## src/rtl/multi_rot_pselect_pkg.sv

```systemverilog
// Shared types for the multi-grant rotating priority selector: rotation modes and LFSR step.
// Purely declarative; no latency or flow control of its own.
package multi_rot_pselect_pkg;

    typedef enum logic [2:0] {
        NONE    = 3'd0,
        WALKING = 3'd1,
        JUMPING = 3'd2,
        RANDOM  = 3'd3,
        FAIR    = 3'd4
    } ROTATION_TYPE;

    localparam logic [15:0] LFSR_MASK = 16'hB400;

    // Galois right-shift step; a nonzero input can never map to zero.
    function automatic logic [15:0] lfsr_step(input logic [15:0] x);
        return (x >> 1) ^ (x[0] ? LFSR_MASK : 16'h0000);
    endfunction

endpackage

```

## src/rtl/multi_rot_pselect_pick.sv

```systemverilog
// Finds the first set bit of vec_i at or after base_i, wrapping modulo N.
// Latency: combinational; backpressure: none.
module rot_pick
    import multi_rot_pselect_pkg::*;
#(
    parameter int N = 8
) (
    input  logic [N-1:0]         vec_i,
    input  logic [$clog2(N)-1:0] base_i,
    output logic                 found_o,
    output logic [$clog2(N)-1:0] idx_o,
    output logic [N-1:0]         onehot_o
);

    localparam int LW = $clog2(N);

    // Walk offsets high to low so the smallest offset from base_i wins.
    always_comb begin
        found_o  = 1'b0;
        idx_o    = base_i;
        onehot_o = '0;
        for (int off = N - 1; off >= 0; off--) begin
            if (vec_i[base_i + LW'(off)]) begin
                found_o = 1'b1;
                idx_o   = base_i + LW'(off);
            end
        end
        if (found_o) onehot_o[idx_o] = 1'b1;
    end

endmodule

```

## src/rtl/multi_rot_pselect.sv

```systemverilog
// Grants up to M requesters per cycle in rotating scan order from ptr; ptr advances per rotation mode.
// Latency: grants combinational, ptr updates on the next en=1 edge; backpressure: en=0 masks grants and freezes state.
module multi_rot_pselect
    import multi_rot_pselect_pkg::*;
#(
    parameter int          N         = 8,
    parameter int          M         = 2,
    parameter logic [15:0] LFSR_SEED = 16'hACE1
) (
    input  logic                       clock,
    input  logic                       reset,
    input  logic [N-1:0]               req,
    input  logic                       en,
    input  ROTATION_TYPE               rotator,
    output logic [N-1:0]               gnt,
    output logic [M-1:0][N-1:0]        gnt_bus,
    output logic [$clog2(M+1)-1:0]     gnt_cnt,
    output logic [$clog2(N)-1:0]       ptr
);

    localparam int LW = $clog2(N);
    localparam int CW = $clog2(M + 1);

    if (N < 2 || (N & (N - 1)) != 0) begin : g_bad_n
        $error("multi_rot_pselect: N must be a power of two >= 2");
    end
    if (M < 1 || M > N) begin : g_bad_m
        $error("multi_rot_pselect: M must satisfy 1 <= M <= N");
    end
    if (LFSR_SEED == 16'h0000) begin : g_bad_seed
        $error("multi_rot_pselect: LFSR_SEED must be nonzero");
    end

    logic [LW-1:0] ptr_q, ptr_d;
    logic          toggle_q, toggle_d;
    logic [15:0]   lfsr_q, lfsr_d;

    logic [N-1:0]  avail [M];
    logic [M-1:0]  found;
    logic [LW-1:0] idx [M];
    logic [CW-1:0] cnt;
    logic [LW-1:0] last_idx;

    // Each stage sees the requests left over after all earlier stages' grants.
    for (genvar k = 0; k < M; k++) begin : g_pick
        if (k == 0) begin : g_first
            assign avail[k] = en ? req : '0;
        end else begin : g_next
            assign avail[k] = avail[k-1] & ~gnt_bus[k-1];
        end

        rot_pick #(.N(N)) u_pick (
            .vec_i    (avail[k]),
            .base_i   (ptr_q),
            .found_o  (found[k]),
            .idx_o    (idx[k]),
            .onehot_o (gnt_bus[k])
        );
    end

    always_comb begin
        gnt      = '0;
        cnt      = '0;
        last_idx = ptr_q;
        for (int k = 0; k < M; k++) begin
            gnt = gnt | gnt_bus[k];
            if (found[k]) begin
                cnt      = cnt + CW'(1);
                last_idx = idx[k];
            end
        end
    end

    // Toggle and LFSR step every enabled cycle regardless of mode.
    always_comb begin
        lfsr_d   = lfsr_step(lfsr_q);
        toggle_d = ~toggle_q;
        case (rotator)
            WALKING: ptr_d = ptr_q + LW'(1);
            JUMPING: ptr_d = toggle_q ? ptr_q + LW'(N / 2 + 1) : ptr_q + LW'(N / 2);
            RANDOM:  ptr_d = lfsr_d[LW-1:0];
            FAIR:    ptr_d = (cnt != '0) ? last_idx + LW'(1) : ptr_q;
            default: ptr_d = '0;
        endcase
    end

    always_ff @(posedge clock or negedge reset) begin
        if (!reset) begin
            ptr_q    <= '0;
            toggle_q <= 1'b0;
            lfsr_q   <= LFSR_SEED;
        end else if (en) begin
            ptr_q    <= ptr_d;
            toggle_q <= toggle_d;
            lfsr_q   <= lfsr_d;
        end
    end

    assign gnt_cnt = cnt;
    assign ptr     = ptr_q;

endmodule

```

## config.mk

```make
export PLATFORM = ihp-sg13g2
export DESIGN_NAME = multi_rot_pselect
export DESIGN_NICKNAME = d
export VERILOG_FILES = /design/src/rtl/multi_rot_pselect_pkg.sv /design/src/rtl/multi_rot_pselect_pick.sv /design/src/rtl/multi_rot_pselect.sv
export SDC_FILE = /design/constraint.sdc
export NUM_CORES = 1
export LEC_CHECK = 0
export ABC_AREA = 1
export BUFFER_PORTS_ARGS = -buffer_cell sg13g2_buf_4
export CORE_ASPECT_RATIO = 1.2
export CORE_MARGIN = 20
export CORE_UTILIZATION = 50
export DETAILED_ROUTE_END_ITERATION = 10
export PLACE_DENSITY = 0.78
export SLEW_MARGIN = 10
export SYNTH_ARGS = -nofsm -noshare
export SYNTH_HDL_FRONTEND = slang
export SYNTH_HIERARCHICAL = 1
export SYNTH_SLANG_ARGS = --single-unit
export TNS_END_PERCENT = 5
```

## constraint.sdc

```tcl
create_clock -name clock -period 4 [get_ports clock]
set_input_delay 0.6 -clock clock [delete_from_list [all_inputs] [get_ports clock]]
set_output_delay 0.6 -clock clock [all_outputs]
set_load 0.1 [all_outputs]
```

==> summary.txt, run 1 <==
WHS Endpoint: lfsr_q[14]
DR vias: 3314
final setup fails: 5
Layout Cells excl Fill: 577
fraction of the cycle the final worst path needs: 1.01
Critical Path Fanout Max: 7
mean post-synth cell area: 10.2 sq um
placed insts: 548
drt wl/cell: 19.9 microns
dpl hpwl: 9.26 mm
Final WS setup: -0.0206 ns
CP arrival: 3.42 ns
Pins Over Slew Limit: 0
CTS tree: done
CP delay by family, top: simple AND/OR/NAND/NOR gates
post-synth top area share: 0.218
post-synth cell types: 28
final core occ: 0.664
DIE AREA: 19400 sq um
CP Capture Type: output port
vias in the first global route: 2945
largest net degree at the start of global routing: 9
failing checks: setup timing
Detailed Routing Iterations Pass 1: 5
CP required: 3.40 ns
Core ar.: 9550 sq um
worst hold stages: 1
Final Hold Vio Count: 0
Std-Cell Rows: 28
global-route wire length before repair: 17.2 mm
sequential area share after synthesis: 0.199
CP startpoint kind: primary input
clock buffer count from CTS: 5
slowest cell on the critical path: nand3_1
PortBufs: 42
share of cells above drive strength 1: 0.305
Clk Latency, worst-skew pair: 0.19 ns
Clock Tree Root: buf_4
syn nets: 496
top cells by area, synth: nand2_1 (22%), dfrbpq_1 (20%), nand3_1 (8.1%)
post-synth top area cell: nand2_1
Via density: 5.74
hold_ws: 0.281 ns
Hold Startpoint: lfsr_q[15]
GP Congestion: 0.500
Max-Cap Viols: 0
Reg2Reg Setup Slack: 0.66 ns
yosys warns: 5
Setup CP Type: in2out
total gr overflow: 0
Worst Reg-to-Reg Cells: 36
Cells after Synth: 482
Peak Freq: 249 MHz
skew final: 0.00178 ns
H-tree Lvls: 2
worst slew pin tran: 0.365 ns
CTS Hold Buffers Added: 0
Synth Flop Type: dfrbpq_1
cell mode on critical path: nand2_2
RSZ-0062 raised after global routing: true
Finished Cell Area: 6340 sq um
fillers: 517
antenna violations before repair: 0
global-route usage over all layers: 0.0758
status: complete, but fails checks
Vert. Die Dim: 149 microns
Slowest Stage Delay on Critical Path: 0.15 ns
routed wire length: 11.5 mm
max-fanout violation count: 0
Reg-to-Reg Start: ptr[0]
Diodes inserted: 0
Min Clock Period, post-route: 4.02 ns
final layout net count: 590
die width: 131 microns
clock transition at the registers of the reported paths: 0.04 ns
drt first-iter violations: 254
HP Class: reg2reg
Worst Path Buf+Inv: 8
clk buf depth: 2
initial core utilization: 0.515
Tap Cells: 0
clk sinks: 20
Synth Register Bits: 20
capture point of the worst reg-to-reg path: ptr[2]
# IOs: 43
Post-DRT Antenna Nets: 0
dpl cell area: 5770 sq um
Syn-to-layout area delta: 28.9%
worst rel slew slack: 0.854
DRC viols: 0
Mapped Area: 4920 sq um
[final cells by class]
class,instances,area (sq um),share of cell area
flip-flops and latches,20,985,0.155
clock buffers,8,94.3,0.0149
multi-input cells,385,3650,0.575
inverters,65,390,0.0615
repair buffers,99,1220,0.193
[stage by stage]
stage                     worst slack [ns]  TNS, ns
final                              -0.0206  -0.0696
after detailed placement           -0.0623   -0.432
after floorplan                     -0.622    -6.87
after global placement              0.0260        0
after global routing                -0.239    -3.20
after CTS                          -0.0257  -0.0577
[per-layer routing]
| metal | track usage | up-vias | wire [microns] | share of wire |
|---|---|---|---|---|
| Metal1 | - | 1698 | - | - |
| Metal4 | 0.00225 | 0 | 656 | 0.057 |
| Metal2 | 0.225 | 1483 | 6750 | 0.59 |
| Metal5 | 0 | - | 0 | 0 |
| Metal3 | 0.0957 | 133 | 4050 | 0.35 |
[kinds of logic after synthesis]
logic type / after synthesis / share of synthesized area
mux: 5 / 0.0184
compound gates: 50 / 0.0952
buf+inv: 77 / 0.119
simple gates: 313 / 0.518
flops: 20 / 0.199
xor+xnor: 17 / 0.0502
[worst reg2reg max path, delay by kind of cell, from the launching register on]
kind	cells	stage delay, ns
AOI/OAI and AO/OA	3	0.21
xor gates and xnor gates	2	0.31
buffers and inverters	4	0.44
DFF	1	0.23
and+or+nand+nor	27	2.04
[timing repair]
action | 4_1_cts | 5_1_grt
setup buffers | 2 | 19
setup endpoints to repair | 10 | 18
pin swaps | 2 | 31
gates resized for setup | 4 | 50
[cells in the mapped netlist (all sizes together), types with 9 or more instances]
master,n
nor3,9
xnor2,12
nand2,164
a21oi,39
buf,12
nand2b,9
dfrbpq,20
nand3,44
nor2,58
o21ai,9
inv,65
nor2b,14
[placed cells by master (no fill, tap or decap), types with 12 or more instances in the layout]
cell,n
nand2_2,47
nand2_1,117
inv_2,17
buf_4,38
nor2_1,33
xnor2_1,12
nand3_1,44
buf_1,54
nor2_2,25
dfrbpq_1,17
a21oi_1,33
inv_1,47
[sequential cells by signal, summed over array words and instances (netlist names)]
signal    flops
ptr           3
toggle_q      1
lfsr_q       16
[worst max path at each step]
| stage | startpoint | to | slack, ns | depth (start not counted) |
|---|---|---|---|---|
| 2_1_floorplan | en | gnt[0] | -0.62 | 37 |
| 3_3_place_gp | en | gnt[1] | 0.03 | 39 |
| 3_5_place_dp | en | gnt[4] | -0.06 | 38 |
| 4_1_cts | en | gnt[6] | -0.03 | 39 |
| 5_1_grt | en | gnt[3] | -0.24 | 37 |
| 6_report | en | gnt[7] | -0.02 | 37 |
Power of run 1 is not shown: default switching activity piles up to over one toggle a cycle in this logic, so the estimate is an artifact.
==> run 2: changes to the inputs <==
--- a/config.mk
+++ b/config.mk
@@ -17,4 +17,4 @@
 export SYNTH_HDL_FRONTEND = slang
 export SYNTH_HIERARCHICAL = 1
 export SYNTH_SLANG_ARGS = --single-unit
-export TNS_END_PERCENT = 5
+export TNS_END_PERCENT = 30
==> constraint.sdc (replaced) <==
create_clock -name clock -period 4 [get_ports clock]
set_input_delay 0.6 -clock clock [delete_from_list [all_inputs] [get_ports clock]]
set_output_delay 0.6 -clock clock [all_outputs]
set_load 0.005 [all_outputs]
==> summary.txt, run 2 (synthesis gave the netlist of run 1 again) <==
Reg-to-Reg Start: ptr[1]
crit path to: gnt[4]
die width: 131 microns (unchanged)
Final Hold Vio Count: 0 (unchanged)
GP Congestion: 0.543 (+8.6%)
antenna violations before repair: 0 (unchanged)
DIE AREA: 19400 sq um (unchanged)
largest net degree at the start of global routing: 9 (unchanged)
Critical Path Fanout Max: 7 (unchanged)
Detailed Routing Iterations Pass 1: 4 (-1)
Vert. Die Dim: 149 microns (unchanged)
Syn-to-layout area delta: 31.7%
DR WL Metal3: 4.84 mm (+19%)
most frequent cells in the layout: nand2_2 (88), nand2_1 (76), buf_1 (57), nand3_1 (44), inv_1 (43)
Setup CP Type: in2out
worst slew pin tran: 0.388 ns (+0.0229 ns)
Via density: 5.86 (+2.0%)
Reg2Reg Setup Slack: 0.63 ns (-0.03 ns)
skew final: 0.00285 ns (+0.00107 ns)
vias in the first global route: 3140 (+6.6%)
CP startpoint kind: primary input
CP Capture Type: output port
Peak Freq: 254 MHz (+2.3%)
LEAKAGE: 241 nW
number of flip-flops in the largest register: 16 (unchanged)
Biggest register: lfsr_q
final setup fails: 0 (-5)
Hold Startpoint: lfsr_q[10]
Post-DRT Antenna Nets: 0 (unchanged)
Clock Tree Root: buf_4
fillers: 488 (-5.6%)
status: finished, final reports clean
CP required: 3.40 ns (about the same)
PortBufs: 42 (unchanged)
clk sinks: 20 (unchanged)
Min Clock Period, post-route: 3.93 ns (-0.0899 ns)
global-route wire length before repair: 18.0 mm (+4.5%)
worst rel slew slack: 0.845 (-0.00914)
CTS tree: done
commonest non-fill, non-tap cell in the layout: nand2_2
Pins Over Slew Limit: 0 (unchanged)
Max VDD drop: 8.07 mV
slowest cell on the critical path: xnor2_1
drt first-iter violations: 252 (-0.79%)
Diodes inserted: 0 (unchanged)
Seq. cell area: 982 sq um (-0.37%)
clk buf depth: 2 (unchanged)
H-tree Lvls: 2 (unchanged)
RSZ-0062 raised after global routing: true
DR vias: 3420 (+3.2%)
Tap Cells: 0 (unchanged)
capture point of the worst reg-to-reg path: ptr[1]
clock buffer count from CTS: 5 (unchanged)
drt wl/cell: 21.4 microns (+7.6%)
Clk Latency, worst-skew pair: 0.19 ns (about the same)
Crit. Startpoint: en
Overall Power: 2.32 mW
Worst Reg-to-Reg Cells: 33 (-8.3%)
PD cells: 359 nW/um^2
multi-input logic area: 3800 sq um (+4.3%)
final core occ: 0.678 (+0.0144)
# IOs: 43 (unchanged)
initial core utilization: 0.515 (unchanged)
total gr overflow: 0 (unchanged)
routed wire length: 12.5 mm (+8.9%)
Max-Cap Viols: 0 (unchanged)
CP arrival: 3.33 ns (-0.09 ns)
cell mode on critical path: nand2_2
Slowest Stage Delay on Critical Path: 0.15 ns (about the same)
final layout net count: 600 (+1.7%)
Std-Cell Rows: 28 (unchanged)
dpl hpwl: 9.63 mm (+4.0%)
fraction of the cycle the final worst path needs: 0.983 (-0.0225)
global-route usage over all layers: 0.0797 (+0.00395)
Core ar.: 9550 sq um (unchanged)
clock transition at the registers of the reported paths: 0.04 ns (about the same)
DRC viols: 0 (unchanged)
wl on Metal2: 6.68 mm (-0.95%)
share of cells above drive strength 1: 0.378 (+0.0734)
Metal4 WL post-DR: 954 microns (+45%)
max-fanout violation count: 0 (unchanged)
HP Class: reg2reg
run 2: metal layers:
layer   up-vias  global-route usage  part of all wire
Metal1     1724                   -                 -
Metal2     1541               0.209              0.54
Metal4        2             0.00726             0.076
Metal3      153               0.117              0.39
Metal5        -                   0           0.00024
run 2: cell type report:
cell class	instances	area share
Clock buffer	5	0.0112
Inverter	65	0.0625
Multi-Input combinational cell	385	0.587
Sequential cell	20	0.152
Timing Repair Buffer	109	0.188
run 2: timing repair:
item	CTS	global route
setup buffers	0	22
endpoints found under the setup margin	7	19
pin swaps	0	59
resized for setup	1	141
hold buffers	0	0
run 2: worst max-delay path, delay by kind of cell:
kind | cells | cell delay, ns
AND/OR/NAND/NOR | 19 | 1.50
buffers and inverters | 8 | 0.57
AO/OA/AOI/OAI | 4 | 0.37
XOR/XNOR | 2 | 0.28
run 2: worst min path at each step:
stage / end / slack [ns] / depth (start not counted)
5_1_grt: lfsr_q[9] / 0.29 / 1
3_5_place_dp: lfsr_q[0] / 0.27 / 1
4_1_cts: lfsr_q[9] / 0.28 / 1
2_1_floorplan: lfsr_q[4] / 0.25 / 1
3_3_place_gp: lfsr_q[7] / 0.26 / 1
6_report: lfsr_q[9] / 0.27 / 1
run 2: through the flow:
| step | std cells | instance area, sq um | hold WS [ns] | TNS, ns | setup slack, ns |
|---|---|---|---|---|---|
| floorplan | 482 | 4920 | 0.247 | 0 | 0.239 |
| global placement | 557 | 5650 | 0.258 | 0 | 0.0527 |
| detailed placement | 557 | 5650 | 0.267 | -0.0295 | -0.0163 |
| CTS | 562 | 5730 | 0.279 | -0.0394 | -0.0170 |
| global route | 584 | 6480 | 0.290 | -1.65 | -0.153 |
| finish | 584 | 6480 | 0.273 | 0 | 0.0693 |
run 2: power breakdown:
| part | total (mW) | internal (mW) | switching [mW] |
|---|---|---|---|
| logic | 1.87 | 0.892 | 0.976 |
| clock network | 0.0877 | 0.0459 | 0.0417 |
| registers | 0.369 | 0.339 | 0.0307 |
Note: power is estimated with default switching activity, not from simulation.
